--- src/rtl/alu_pkg.sv ---
`default_nettype none
// ============================================================================
//  Module      : alu_pkg
//  Description : Shared ALU control codes, opcode classes and branch kinds.
//  Revision    : 1.0 - initial release
// ============================================================================
package alu_pkg;

    localparam logic [3:0] ALU_AND  = 4'b0000;
    localparam logic [3:0] ALU_OR   = 4'b0001;
    localparam logic [3:0] ALU_ADD  = 4'b0010;
    localparam logic [3:0] ALU_SUB  = 4'b0110;
    localparam logic [3:0] ALU_SLT  = 4'b0111;
    localparam logic [3:0] ALU_XOR  = 4'b1000;
    localparam logic [3:0] ALU_SRL  = 4'b1001;
    localparam logic [3:0] ALU_SRA  = 4'b1010;
    localparam logic [3:0] ALU_SLL  = 4'b1011;
    localparam logic [3:0] ALU_PASS = 4'b1111;

    localparam logic [6:0] OP_R  = 7'b0110011;
    localparam logic [6:0] OP_I  = 7'b0010011;
    localparam logic [6:0] OP_BR = 7'b1100011;

    typedef enum logic [1:0] {
        BK_EQ = 2'd0,
        BK_NE = 2'd1,
        BK_LT = 2'd2,
        BK_GE = 2'd3
    } branch_kind_t;

endpackage
`default_nettype wire

--- src/rtl/alu_decode.sv ---
`default_nettype none
// ============================================================================
//  Module      : alu_decode
//  Description : Combinational opcode/funct3/funct7 to ALU control translation.
//  Revision    : 1.0 - initial release
// ============================================================================
module alu_decode
    import alu_pkg::*;
(
    input  logic [6:0]   i_opcode,
    input  logic [2:0]   i_funct3,
    input  logic         i_funct7_5,
    output logic [3:0]   o_control,
    output logic         o_is_branch,
    output branch_kind_t o_branch_kind,
    output logic         o_is_shift,
    output logic         o_swap,
    output logic         o_illegal
);

    always_comb begin
        o_control     = ALU_PASS;
        o_is_branch   = 1'b0;
        o_branch_kind = BK_EQ;
        o_is_shift    = 1'b0;
        o_swap        = 1'b0;
        o_illegal     = 1'b0;
        if (i_opcode == OP_R || i_opcode == OP_I) begin
            case (i_funct3)
                3'b000: o_control = (i_opcode == OP_R && i_funct7_5) ? ALU_SUB : ALU_ADD;
                3'b111: o_control = ALU_AND;
                3'b110: o_control = ALU_OR;
                3'b100: o_control = ALU_XOR;
                3'b010: o_control = ALU_SLT;
                3'b001: begin
                    o_control  = ALU_SLL;
                    o_is_shift = 1'b1;
                    o_swap     = 1'b1;
                end
                3'b101: begin
                    o_control  = i_funct7_5 ? ALU_SRA : ALU_SRL;
                    o_is_shift = 1'b1;
                end
                default: o_illegal = 1'b1;
            endcase
        end else if (i_opcode == OP_BR) begin
            o_is_branch = 1'b1;
            case (i_funct3)
                3'b000: begin o_control = ALU_SUB; o_branch_kind = BK_EQ; end
                3'b001: begin o_control = ALU_SUB; o_branch_kind = BK_NE; end
                3'b100: begin o_control = ALU_SLT; o_branch_kind = BK_LT; end
                3'b101: begin o_control = ALU_SLT; o_branch_kind = BK_GE; end
                default: begin
                    o_is_branch = 1'b0;
                    o_illegal   = 1'b1;
                end
            endcase
        end else begin
            o_illegal = 1'b1;
        end
    end

endmodule
`default_nettype wire

--- src/rtl/alu_issue.sv ---
`default_nettype none
// ============================================================================
//  Module      : alu_issue
//  Description : Two-stage valid/ready issue pipeline wrapped around an external ALU.
//  Revision    : 1.0 - initial release
// ============================================================================
module alu_issue
    import alu_pkg::*;
(
    input  logic        clk,
    input  logic        rst,
    input  logic        in_valid,
    output logic        in_ready,
    input  logic [6:0]  in_opcode,
    input  logic [2:0]  in_funct3,
    input  logic [6:0]  in_funct7,
    input  logic [4:0]  in_rd,
    input  logic [31:0] in_rs1,
    input  logic [31:0] in_rs2,
    input  logic [31:0] in_imm,
    output logic [31:0] alu_a,
    output logic [31:0] alu_b,
    output logic [3:0]  alu_control,
    input  logic [31:0] alu_result,
    input  logic        alu_zero,
    input  logic        alu_pos,
    output logic        out_valid,
    input  logic        out_ready,
    output logic [31:0] out_result,
    output logic [4:0]  out_rd,
    output logic        out_branch,
    output logic        out_taken,
    output logic        out_illegal
);

    logic [3:0]   w_control;
    logic         w_is_branch;
    branch_kind_t w_branch_kind;
    logic         w_is_shift;
    logic         w_swap;
    logic         w_illegal;

    alu_decode u_decode (
        .i_opcode      (in_opcode),
        .i_funct3      (in_funct3),
        .i_funct7_5    (in_funct7[5]),
        .o_control     (w_control),
        .o_is_branch   (w_is_branch),
        .o_branch_kind (w_branch_kind),
        .o_is_shift    (w_is_shift),
        .o_swap        (w_swap),
        .o_illegal     (w_illegal)
    );

    logic w_unused;
    assign w_unused = ^{alu_pos, in_funct7[6], in_funct7[4:0]};

    logic         r_s1_valid;
    logic [31:0]  r_alu_a;
    logic [31:0]  r_alu_b;
    logic [3:0]   r_alu_ctrl;
    logic [4:0]   r_s1_rd;
    logic         r_s1_branch;
    branch_kind_t r_s1_bk;
    logic         r_s1_illegal;

    logic         r_out_valid;
    logic [31:0]  r_out_result;
    logic [4:0]   r_out_rd;
    logic         r_out_branch;
    logic         r_out_taken;
    logic         r_out_illegal;

    logic         w_in_fire;
    logic         w_s2_load;
    logic [31:0]  w_b_src;
    logic [31:0]  w_shamt;
    logic [31:0]  w_a_next;
    logic [31:0]  w_b_next;
    logic         w_taken;

    assign in_ready  = !r_s1_valid || !r_out_valid || out_ready;
    assign w_in_fire = in_valid && in_ready;
    assign w_s2_load = r_s1_valid && (!r_out_valid || out_ready);

    assign w_b_src = (in_opcode == OP_I) ? in_imm : in_rs2;
    assign w_shamt = {27'b0, w_b_src[4:0]};

    // The ALU computes in_b << in_a, so SLL presents the shift amount on port A.
    always_comb begin
        w_a_next = in_rs1;
        w_b_next = w_b_src;
        if (w_swap) begin
            w_a_next = w_shamt;
            w_b_next = in_rs1;
        end else if (w_is_shift) begin
            w_b_next = w_shamt;
        end
    end

    always_comb begin
        w_taken = 1'b0;
        if (r_s1_branch && !r_s1_illegal) begin
            case (r_s1_bk)
                BK_EQ:   w_taken = alu_zero;
                BK_NE:   w_taken = !alu_zero;
                BK_LT:   w_taken = alu_result[0];
                BK_GE:   w_taken = !alu_result[0];
                default: w_taken = 1'b0;
            endcase
        end
    end

    always_ff @(posedge clk) begin
        if (rst) begin
            r_s1_valid   <= 1'b0;
            r_alu_a      <= 32'b0;
            r_alu_b      <= 32'b0;
            r_alu_ctrl   <= ALU_PASS;
            r_s1_rd      <= 5'b0;
            r_s1_branch  <= 1'b0;
            r_s1_bk      <= BK_EQ;
            r_s1_illegal <= 1'b0;
        end else if (w_in_fire) begin
            r_s1_valid   <= 1'b1;
            r_alu_a      <= w_a_next;
            r_alu_b      <= w_b_next;
            r_alu_ctrl   <= w_control;
            r_s1_rd      <= in_rd;
            r_s1_branch  <= w_is_branch;
            r_s1_bk      <= w_branch_kind;
            r_s1_illegal <= w_illegal;
        end else if (w_s2_load) begin
            r_s1_valid   <= 1'b0;
        end
    end

    always_ff @(posedge clk) begin
        if (rst) begin
            r_out_valid   <= 1'b0;
            r_out_result  <= 32'b0;
            r_out_rd      <= 5'b0;
            r_out_branch  <= 1'b0;
            r_out_taken   <= 1'b0;
            r_out_illegal <= 1'b0;
        end else if (w_s2_load) begin
            r_out_valid   <= 1'b1;
            r_out_result  <= r_s1_illegal ? 32'b0 : alu_result;
            r_out_rd      <= r_s1_rd;
            r_out_branch  <= r_s1_branch;
            r_out_taken   <= w_taken;
            r_out_illegal <= r_s1_illegal;
        end else if (out_ready) begin
            r_out_valid   <= 1'b0;
        end
    end

    assign alu_a       = r_alu_a;
    assign alu_b       = r_alu_b;
    assign alu_control = r_alu_ctrl;
    assign out_valid   = r_out_valid;
    assign out_result  = r_out_result;
    assign out_rd      = r_out_rd;
    assign out_branch  = r_out_branch;
    assign out_taken   = r_out_taken;
    assign out_illegal = r_out_illegal;

endmodule
`default_nettype wire

--- config.mk ---
export PLATFORM = ihp-sg13g2
export DESIGN_NAME = alu_issue
export DESIGN_NICKNAME = d
export VERILOG_FILES = /design/src/rtl/alu_pkg.sv /design/src/rtl/alu_decode.sv /design/src/rtl/alu_issue.sv
export SDC_FILE = /design/constraint.sdc
export NUM_CORES = 1
export LEC_CHECK = 0
export BUFFER_PORTS_ARGS = -buffer_cell sg13g2_buf_1
export CAP_MARGIN = 5
export CORE_UTILIZATION = 52
export DETAILED_ROUTE_END_ITERATION = 7
export HOLD_SLACK_MARGIN = 0.15
export PLACE_DENSITY = 0.94
export SETUP_SLACK_MARGIN = 0.4
export SLEW_MARGIN = 20
export SYNTH_ARGS = -nofsm -noshare
export SYNTH_HDL_FRONTEND = slang
export SYNTH_SLANG_ARGS = --single-unit
--- constraint.sdc ---
create_clock -name clk -period 1.3 [get_ports clk]
set_input_delay 0.26 -clock clk [delete_from_list [all_inputs] [get_ports clk]]
set_output_delay 0.26 -clock clk [all_outputs]
set_load 0.02 [all_outputs]
# After elaboration in Yosys (flattened, before gate mapping)
# Index checks and enable logic that the tools add are counted.
dict set report word_totals {
  ff_bits 119
  output_inout_bits 110
}
dict set report classes {
  eq_ne 12
  n_mux 31
  n_reduce_logical 22
}
# op n
set ops {}
lappend ops {{$mux W32} 5}
lappend ops {{$pmux W4 S7} 1}
lappend ops {{$mux W1} 16}
lappend ops {{$eq A3 B3 Y1 const B} 4}
lappend ops {{$mux W4} 2}
lappend ops {{$pmux W4 S2} 1}
lappend ops {{$eq A7 B5 Y1 const B} 1}
lappend ops {{$eq A7 B6 Y1 const B} 1}
lappend ops {{$eq A7 B7 Y1 const B} 1}
lappend ops {{$reduce_or A7 Y1} 1}
lappend ops {{$mux W2} 3}
lappend ops {{$pmux W2 S3} 1}
lappend ops {{$reduce_or A2 Y1} 3}
lappend ops {{$logic_not A1 Y1} 5}
lappend ops {{$eq A2 B2 Y1 const B} 2}
lappend ops {{$logic_and A1 B1 Y1} 4}
lappend ops {{$logic_or A1 B1 Y1} 4}
lappend ops {{$pmux W1 S4} 1}
lappend ops {{$reduce_bool A2 Y1} 2}
lappend ops {{$reduce_or A4 Y1} 1}
lappend ops {{$eq A3 B1 Y1 const B} 1}
lappend ops {{$eq A3 B2 Y1 const B} 1}
lappend ops {{$logic_not A3 Y1} 1}
lappend ops {{$mux W3} 1}
lappend ops {{2 further kinds} 2}

# Logic depth before layout (Yosys ltp)
# Gate-level depths: netlist (run 1).
dict set report logic_depth {
  word_depth 6
  mapped_depth 8
}

# Cells and area by module
# Synthesis (run 1) repeated with hierarchy kept, for this count alone.
dict set report hier_totals {
  hier_cells 692
  area_unflattened_um2 11563.1
}
# module n_inst cells_each area_per_inst_um2 seq_area_each_um2
set by_module_without_submodules {}
lappend by_module_without_submodules {alu_issue 1 662 11272.9 5829.7}
lappend by_module_without_submodules {alu_decode 1 30 290.3 0.0}

# Worst setup path before layout (run 1)
# Ideal clock, no wire load.
dict set report synth_path {
  path_type {input-to-reg}
  startpoint {in in_funct3[1]}
  endpoint {reg r_alu_b[0] (netlist: alu_b[0])}
  setup_ns 0.138
  t_arrival_ns 0.926
  t_required_ns 1.162
  slack_ns 0.236
  stages 7
  n_path_buf 3
  cell_sequence {buf_8 nand2b_2 buf_8 buf_16 o21ai_1 a21oi_2 a221oi_1}
}
dict set report synth_between {
  elab_chain_len 4
}
# element line
set synth_rtl {}
lappend synth_rtl {{start, declared} alu_issue.sv:15} ;# input logic [2:0] in_funct3,
lappend synth_rtl {{$eq A3 B1 Y1} alu_decode.sv:29} ;# case (i_funct3)
lappend synth_rtl {{$mux W1} alu_decode.sv:29}
lappend synth_rtl {{$mux W1} alu_decode.sv:28} ;# if (i_opcode == OP_R || i_opcode == OP_I) begin
lappend synth_rtl {{$mux W32} alu_issue.sv:93} ;# if (w_swap) begin
lappend synth_rtl {{end signal, assigned} alu_issue.sv:127} ;# r_alu_b <= w_b_next;
lappend synth_rtl {{end, declared} alu_issue.sv:60} ;# logic [31:0] r_alu_b;
# Every way passes these cells.
# A chain may end at the register's enable or synchronous reset.

# Worst setup path after layout (run 1)
dict set report layout_path {
  startpoint {reg r_s1_valid}
  endpoint {reg r_alu_a[12] (netlist: alu_a[12])}
}
dict set report layout_between {
  elab_chain_len 4
}
# element line
set layout_rtl {}
lappend layout_rtl {{start, declared} alu_issue.sv:58} ;# logic r_s1_valid;
lappend layout_rtl {{start signal, assigned} alu_issue.sv:116} ;# r_s1_valid <= 1'b0;
lappend layout_rtl {{start signal, assigned} alu_issue.sv:125} ;# r_s1_valid <= 1'b1;
lappend layout_rtl {{start signal, assigned} alu_issue.sv:134} ;# r_s1_valid <= 1'b0;
lappend layout_rtl {{$logic_not A1 Y1} alu_issue.sv:82} ;# assign in_ready = !r_s1_valid || !r_out_valid || out_ready;
lappend layout_rtl {{$logic_or A1 B1 Y1 (2 in series)} alu_issue.sv:82}
lappend layout_rtl {{$logic_and A1 B1 Y1} alu_issue.sv:83} ;# assign w_in_fire = in_valid && in_ready;
lappend layout_rtl {{end signal, assigned} alu_issue.sv:126} ;# r_alu_a <= w_a_next;
lappend layout_rtl {{end, declared} alu_issue.sv:59} ;# logic [31:0] r_alu_a;
# Every way passes these cells.

==> flow_metrics.tcl, run 1 <==
set metrics [dict create \
    cts_sinks 119 \
    p_per_area_nw_per_um2 569.5 \
    synth.avg_cell_area_um2 16.05 \
    syn_area_um2 12190 \
    period_share_pct 99.15 \
    antenna_found_initial 0 \
    worstMarginPinSlew_ns 0.2855 \
    gp_congestion 0.6074 \
    outcome "complete, but fails checks" \
    grt_util_all_layers_pct 16.98 \
    path_clk_slew_ns 0.03 \
    power_w 0.01269 \
    min_path_type "input port to register" \
    die_h_um 188.1 \
    final_cell_mix "330 x buf_1, 179 x buf_8, 119 x tiehi" \
    fin_nets 1617 \
    io_pins 266 \
    grt_pass1_vias 8352 \
    drc 0 \
    cts_tree "built" \
    finalMaxSlewViolations 0 \
    power.leakage_nw 395.1 \
    worstPathRequired_ns 1.52 \
    route.metal4.wl_um 12520 \
    via_per_inst 7.135 \
    die-area_um2 35390 \
    dp_hpwl_um 26520 \
    start_kind "register" \
    cts_htree_levels 5 \
    grt_max_degree 17 \
    final_hold_viol_count 0 \
    top_layer "Metal5" \
    setup_viol 0 \
    io_buffers 258 \
    max_cap_violations 0 \
    dr_total_vias 10474 \
    violations "fanout limit" \
    ys_warn_count 1 \
    yosys.area.top_type_share_pct 47.81 \
    holdWs_ns 0.2037 \
    crit_arrival_ns 1.51 \
    row_count 40 \
    ys_types 31 \
    syn_inst 760 \
    drt_pass1_iterations 8 \
    cts_buffer_depth 3 \
    cts-root-buf "buf_8" \
    ys_seq_elements 119 \
    clk_latency_ns 0.38 \
    antenna_cells 0 \
    metal3_length_um 22650 \
    nFillCells 294 \
    wl_per_cell_um 42.30 \
    initial_core_util_pct 52.84 \
    post-route-min-period_ns 1.289 \
    slew_headroom_pct 88.61 \
    synth-seq-area-share_pct 47.81 \
    placed_area_um2 15150 \
    rsz0062_at_grt "true" \
    final_area_um2 22280 \
    fin_setup_tns_ns 0 \
    overflow 0 \
    grt_first_pass_wirelength_um 67100 \
    worstSetupPathType "register to register" \
    ant_nets 0 \
    numCtsBuffers 49 \
    area_delta_synth_final_pct 82.70 \
    coreArea_um2 23080 \
    drive_above_1_share_pct 31.81 \
    wl_metal2_um 26700 \
    drv_fanout 1 \
    drt-initial-drc-count 1513 \
    wirelength_um 62100 \
    synth.largest_area_cell "dfrbpq_1" \
    fp.dieW_um 188.1 \
    end_kind "register" \
    fin_ws_ns 0.01107 \
    place_ws_ns 0.03219 \
    fmax_ghz 0.7758 \
    ir_drop_mv 10.57 \
    layout_commonest_cell "buf_1" \
    taps 0 \
    critPathMaxFanout 8 \
    fin_worst_skew_ns 0.01227 \
    synth_area_leaders "dfrbpq_1 48%, a21oi_1 10%, o21ai_1 8.3%" \
]
through the flow:
step | utilization (%) | std cells
3_5_place_dp | 65.64 | 1184
3_3_place_gp | 65.64 | 1184
5_1_grt | 96.53 | 1468
4_1_cts | 88.66 | 1396
6_report | 96.53 | 1468
2_1_floorplan | - | 878
sequential cells by signal, summed over array words and instances, names as in the netlist:
signal        flops
alu_a            32
alu_b            32
out_result       32
out_rd            5
r_s1_rd           5
alu_control       4
r_s1_bk           2
out_branch        1
out_illegal       1
out_taken         1
out_valid         1
r_s1_branch       1
r_s1_illegal      1
r_s1_valid        1
logic make-up after synthesis:
group / count (synthesis) / share of synthesized area, %
compound gates: 260 / 19.74
buf+inv: 93 / 8.615
other cells: 1 / 0.05952
simple gates: 252 / 18.60
xor+xnor: 1 / 0.1190
flops: 119 / 47.81
mux: 34 / 5.059
power by group:
group | internal, W | switching (W)
clock | 0.00367 | 0.00178
sequential | 0.00521 | 0.000119
combinational | 0.000961 | 0.000944
total | 0.00984 | 0.00284
repair_timing:
item                       in CTS  in global routing
setup buffers                  77                 72
resized for setup             313                220
hold endpoints to repair       77                  0
hold buffers                   77                  0
pin swaps                      73                 26
setup endpoints to repair     226                229
critical path, cell delays in order, from the launching register on:
cell and delay, ns:
dfrbpq_2 0.19, nand3b_1 0.12, buf_8 0.12, buf_1 0.08
buf_8 0.09, nand2_2 0.05, buf_2 0.10, buf_8 0.10
buf_16 0.08, nand2_1 0.06, a21oi_1 0.13
worst paths after layout:
path                           start                     end  slack, ns  cells after the start
min                       in_rs1[15]  alu_a[15]$_SDFFE_PP0P_       0.20                      4
max reg2reg  r_s1_valid$_SDFFE_PP0P_  alu_a[12]$_SDFFE_PP0P_       0.01                     10
min reg2reg  r_s1_rd[2]$_SDFFE_PP0P_  out_rd[2]$_SDFFE_PP0P_       0.31                      2
max          r_s1_valid$_SDFFE_PP0P_  alu_a[12]$_SDFFE_PP0P_       0.01                     10
layer usage:
metal | vias to the layer above | track usage [%]
Metal5 | - | 0
Metal3 | 1448 | 22.85
Metal2 | 4936 | 45.29
Metal1 | 4031 | -
Metal4 | 59 | 2.765
synth_stat cells (all sizes together):
cell and instances:
inv 12, a221oi 7, o21ai 111, nor2 16
nand2b 5, xor2 1, nand3 39, a21oi 139
nand4 2, buf 81, mux2 34, and2 4
and3 28, nand2 88, a22oi 3, dfrbpq 119
tiehi 1, and4 3, nor2b 56, or2 1
nand3b 3, nor3 2, or3 5
area by class of cell:
type | count | area [µm²] | share of cell area (%)
clock buffers | 49 | 1504 | 6.751
clock inverters | 9 | 48.99 | 0.2199
inverters | 12 | 65.32 | 0.2932
multi-input cells | 547 | 5743 | 25.78
flip-flops and latches | 119 | 6027 | 27.05
tie cells | 119 | 863.7 | 3.877
repair buffers | 613 | 8027 | 36.03
Power figures use the tool's default switching activity.
==> inputs of run 2 (changes only) <==
Settings changed: BUFFER_PORTS_ARGS -buffer_cell sg13g2_buf_1 to -buffer_cell sg13g2_buf_2, CELL_PAD_IN_SITES_DETAIL_PLACEMENT from default to 2, CELL_PAD_IN_SITES_GLOBAL_PLACEMENT from default to 2, CORE_UTILIZATION 52 to 32, PLACE_DENSITY 0.94 to 0.93.
==> flow_metrics.tcl, run 2 (synthesis gave the netlist of run 1 again) <==
set metrics [dict create \
    grt_max_degree 17 \
    wl_metal2_um 38910 \
    via_per_inst 6.452 \
    end_kind "register" \
    area_delta_synth_final_pct 91.37 \
    slew_headroom_pct 89.32 \
    final_area_um2 23340 \
    crit_top_cell "buf_8" \
    drt-initial-drc-count 834 \
    ir_drop_mv 15.77 \
    start_kind "register" \
    cts_buffer_depth 3 \
    coreArea_um2 37570 \
    grt_first_pass_wirelength_um 85360 \
    route.metal4.wl_um 5461 \
    drv_fanout 1 \
    layout_commonest_cell "buf_1" \
    grt_pass1_vias 9165 \
    cts_tree "built" \
    p_per_area_nw_per_um2 556.7 \
    worstPathRequired_ns 1.54 \
    power.leakage_nw 1151 \
    taps 0 \
    placed_area_um2 15760 \
    grt_util_all_layers_pct 14.94 \
    critical_path_buf_inv_count 7 \
    rsz0062_at_grt "true" \
    numCtsBuffers 49 \
    antenna_found_initial 0 \
    gp_congestion 0.5567 \
    min_path_type "input port to register" \
    fin_util_pct 62.12 \
    drt_pass1_iterations 5 \
    critPathMaxFanout 6 \
    worstSetupPathType "register to register" \
    fmax_ghz 0.7150 \
    row_count 51 \
    initial_core_util_pct 32.46 \
    critPathMaxStageDelay_ns 0.19 \
    cts_sinks 119 \
    fp.dieW_um 230.2 \
    io_buffers 258 \
    io_pins 266 \
    finalMaxSlewViolations 0 \
    path_clk_slew_ns 0.03 \
    crit_chain "nand3b_1 -> buf_8 -> buf_2 -> buf_8 -> buf_16 -> and2_2 -> buf_8 -> buf_2 -> buf_8 -> o21ai_1 -> a21oi_1" \
    drive_above_1_share_pct 44.44 \
    fin_nets 1632 \
    fin_ws_ns -0.09866 \
    drc 0 \
    max_cap_violations 0 \
    post-route-min-period_ns 1.399 \
    final_hold_viol_count 0 \
    period_share_pct 107.6 \
    cts_htree_levels 5 \
    cp_slowest_cell "dfrbpq_2" \
    top_layer "Metal5" \
    place_ws_ns 0.01123 \
    crit_family "buffers and inverters" \
    metal3_length_um 26370 \
    fin_worst_skew_ns 0.01271 \
    outcome "complete, but fails checks" \
    power_w 0.01299 \
    antenna_cells 0 \
    ant_nets 0 \
    die_h_um 230.2 \
    wl_per_cell_um 47.71 \
    wirelength_um 70750 \
    dr_total_vias 9569 \
    worstMarginPinSlew_ns 0.2678 \
    crit_arrival_ns 1.64 \
    die-area_um2 53000 \
    fin_setup_tns_ns -1.427 \
    final_cell_mix "190 x buf_1, 186 x buf_8, 172 x buf_2" \
    cts-root-buf "buf_8" \
    violations "fanout limit, setup timing" \
    setup_viol 34 \
    overflow 0 \
    clk_latency_ns 0.38 \
    dp_hpwl_um 32350 \
]
run 2: final cells by class:
cell class | count | area, µm²
clock buffer | 49 | 1504
clock inverter | 9 | 48.99
fill | 2090 | 14230
inverter | 12 | 67.13
multi-input combinational | 547 | 5940
sequential | 119 | 6026
tie | 119 | 863.7
timing repair buffer | 628 | 8887
run 2: repair_timing:
| action | in CTS | in global routing |
|---|---|---|
| gates resized for setup | 354 | 127 |
| setup buffers | 90 | 73 |
| endpoints found under the hold margin | 82 | 0 |
| endpoints found under the setup margin | 227 | 228 |
| hold buffers | 79 | 0 |
| pin swaps | 67 | 39 |
run 2: tightest hold or removal path, stage by stage:
cell     delay (ns)
buf_2          0.06
and3_1         0.08
o21ai_1        0.06
a21oi_2        0.06
run 2: metal layers:
metal	vias to the layer above	global-route usage, %
Metal5	-	0
Metal4	4	0.8588
Metal3	542	19.27
Metal2	4972	42.11
Metal1	4051	-
run 2: power breakdown:
group	switching (W)	internal (W)	total, W
Combinational	0.00101	0.00108	0.00209
Sequential	0.000123	0.00521	0.00533
Clock	0.00190	0.00367	0.00557
Total	0.00303	0.00996	0.0130
run 2: path summary, 6_finish.rpt:
check                           endpoint  cells after the start  slack (ns)                   start
setup / recovery   alu_b[6]$_SDFFE_PP0P_                     11        -0.1  out_valid$_SDFFE_PP0P_
hold / removal    alu_a[23]$_SDFFE_PP0P_                      4        0.18              in_rs1[23]
setup reg to reg   alu_b[6]$_SDFFE_PP0P_                     11        -0.1  out_valid$_SDFFE_PP0P_
hold reg to reg    alu_a[9]$_SDFFE_PP0P_                      2        0.32   alu_a[9]$_SDFFE_PP0P_
run 2: metrics by stage:
step / hold slack, ns / instances
after global routing: 0.1608 / 1483
after CTS: 0.1509 / 1410
after global placement: 0.2772 / 1183
after detailed placement: 0.2816 / 1183
after floorplan: 0.2732 / 878
final: 0.1841 / 1483
==> inputs of run 3 (changes only) <==
--- a/config.mk
+++ b/config.mk
@@ -11,2 +11,3 @@
 export CELL_PAD_IN_SITES_GLOBAL_PLACEMENT = 2
+export CORE_ASPECT_RATIO = 0.8
 export CORE_UTILIZATION = 32
==> constraint.sdc (replaced) <==
create_clock -name clk -period 1.3 [get_ports clk]
set_input_delay 0.065 -clock clk [delete_from_list [all_inputs] [get_ports clk]]
set_output_delay 0.065 -clock clk [all_outputs]
set_load 0.02 [all_outputs]
==> flow_metrics.tcl, run 3 (synthesis gave the netlist of run 1 again) <==
set metrics [dict create \
    cts_buffer_depth 3 \
    multi_input_area_um2 5788 \
    antenna_found_initial 0 \
    critPathMaxFanout 6 \
    p_switching_w 0.002733 \
    combPwrFrac_pct 14.4 \
    drt-initial-drc-count 774 \
    place_ws_ns 0.03980 \
    dpl.cell_count 1182 \
    hold_path_depth 5 \
    setup_viol 0 \
    internal_power_w 0.009720 \
    io_buffers 258 \
    initial_core_util_pct 32.90 \
    worstMarginPinSlew_ns 0.3008 \
    cts_tree "built" \
    taps 0 \
    fin_setup_tns_ns 0 \
    cts_sinks 119 \
    final_hold_viol_count 0 \
    finalMaxSlewViolations 0 \
    p_per_area_nw_per_um2 580.8 \
    worstSetupPathType "register to register" \
    grt_pass1_vias 9179 \
    nFillCells 2187 \
    drt_pass1_iterations 5 \
    area_delta_synth_final_pct 75.85 \
    crit_arrival_ns 1.45 \
    wirelength_um 61560 \
    antenna_cells 0 \
    period_share_pct 93.09 \
    row_count 45 \
    drive_above_1_share_pct 35.63 \
    path_clk_slew_ns 0.03 \
    min_path_type "input port to register" \
    grt_util_all_layers_pct 14.01 \
    switching_share_pct 21.95 \
    die_h_um 209.6 \
    wl_metal2_um 34930 \
    fp.dieW_um 253.3 \
    io_pins 266 \
    ir_drop_mv 15.39 \
    fmax_ghz 0.8263 \
    placed_area_um2 15520 \
    end_kind "register" \
    grt_first_pass_wirelength_um 82270 \
    seqCellArea_um2 5833 \
    reg2reg_depth 7 \
    metal3_length_um 21670 \
    cts-root-buf "buf_8" \
    grt_max_degree 17 \
    layout_commonest_cell "buf_2" \
    post-route-min-period_ns 1.210 \
    dr_total_vias 8912 \
    worstPathRequired_ns 1.54 \
    seq_power_share_pct 42.1 \
    final_area_um2 21440 \
    drv_fanout 1 \
    fin_worst_skew_ns 0.01386 \
    start_kind "register" \
    power.leakage_nw 1170 \
    cts_htree_levels 5 \
    overflow 0 \
    clkPwrFrac_pct 43.5 \
    fin_ws_ns 0.08980 \
    die-area_um2 53080 \
    wl_per_cell_um 43.26 \
    violations "fanout limit" \
    slew_headroom_pct 88.01 \
    clk_latency_ns 0.38 \
    final_cell_count_no_fill 1423 \
    gp_congestion 0.5559 \
    ant_nets 0 \
    dp_hpwl_um 33540 \
    rsz0062_at_grt "true" \
    coreArea_um2 37070 \
    numCtsBuffers 49 \
    drc 0 \
    route.metal4.wl_um 4898 \
    via_per_inst 6.263 \
    fin_nets 1572 \
    outcome "complete, but fails checks" \
    final_cell_mix "277 x buf_2, 146 x dlygate4sd3_1, 119 x tiehi" \
    max_cap_violations 0 \
]
-- run 3: cell types whose count changed in the layout (fill, tap and decap cells not counted), sizes merged --
cell and change:
dlygate4sd2 +1, buf -128, dlygate4sd3 +67
-- run 3: final cells by class --
type	instances	share of cell area [%]
Clock buffer	49	7.014
Timing Repair Buffer	568	34.22
Tie cell	119	4.027
Sequential cell	119	27.20
Multi-Input combinational cell	547	26.99
Clock inverter	9	0.2284
Inverter	12	0.3131
-- run 3: metal layers --
layer	vias to the layer above	GRT usage [%]	part of all wire, %
Metal1	3945	-	-
Metal2	4534	38.54	57
Metal3	428	17.72	35
Metal4	5	2.423	8.0
Metal5	-	0	0.089
-- run 3: what timing repair did --
item                                    4_1_cts  5_1_grt
pin swaps                                    87       32
setup buffers                                21       15
endpoints found under the hold margin       115        7
endpoints found under the setup margin      119      120
hold buffers                                146        2
resized for setup                           145       86
-- run 3: worst max-delay path: stages, from the launching register on --
cell      delay [ns]
dfrbpq_2        0.19
nand3b_1        0.17
buf_2           0.15
and2_2          0.13
buf_8           0.10
buf_8           0.09
o21ai_1         0.17
a21oi_1         0.08
-- run 3: path summary, 6_finish.rpt --
check / end / startpoint / slack, ns
setup reg to reg: alu_b[14]$_SDFFE_PP0P_ / out_valid$_SDFFE_PP0P_ / 0.09
setup / recovery: alu_b[14]$_SDFFE_PP0P_ / out_valid$_SDFFE_PP0P_ / 0.09
hold reg to reg: out_result[20]$_SDFFE_PP0P_ / out_result[20]$_SDFFE_PP0P_ / 0.30
hold / removal: out_valid$_SDFFE_PP0P_ / out_ready / 0.13
-- run 3: power groups by stage --
stage | Clock (W) | Sequential [W] | Combinational (W)
2_1_floorplan | 0 | 0.00533 | 0.000507
3_3_place_gp | 0 | 0.00525 | 0.00104
3_5_place_dp | 0 | 0.00526 | 0.00108
4_1_cts | 0.00525 | 0.00523 | 0.00156
5_1_grt | 0.00562 | 0.00526 | 0.00189
6_report | 0.00541 | 0.00525 | 0.00179
-- run 3: through the flow --
step | hold slack (ns) | utilization (%) | total power, W
global route | 0.1364 | 57.85 | 0.01277
detailed placement | 0.2447 | 41.86 | 0.006344
CTS | 0.02170 | 55.86 | 0.01203
finish | 0.1280 | 57.85 | 0.01245
floorplan | 0.1708 | - | 0.005842
global placement | 0.2383 | 41.86 | 0.006297
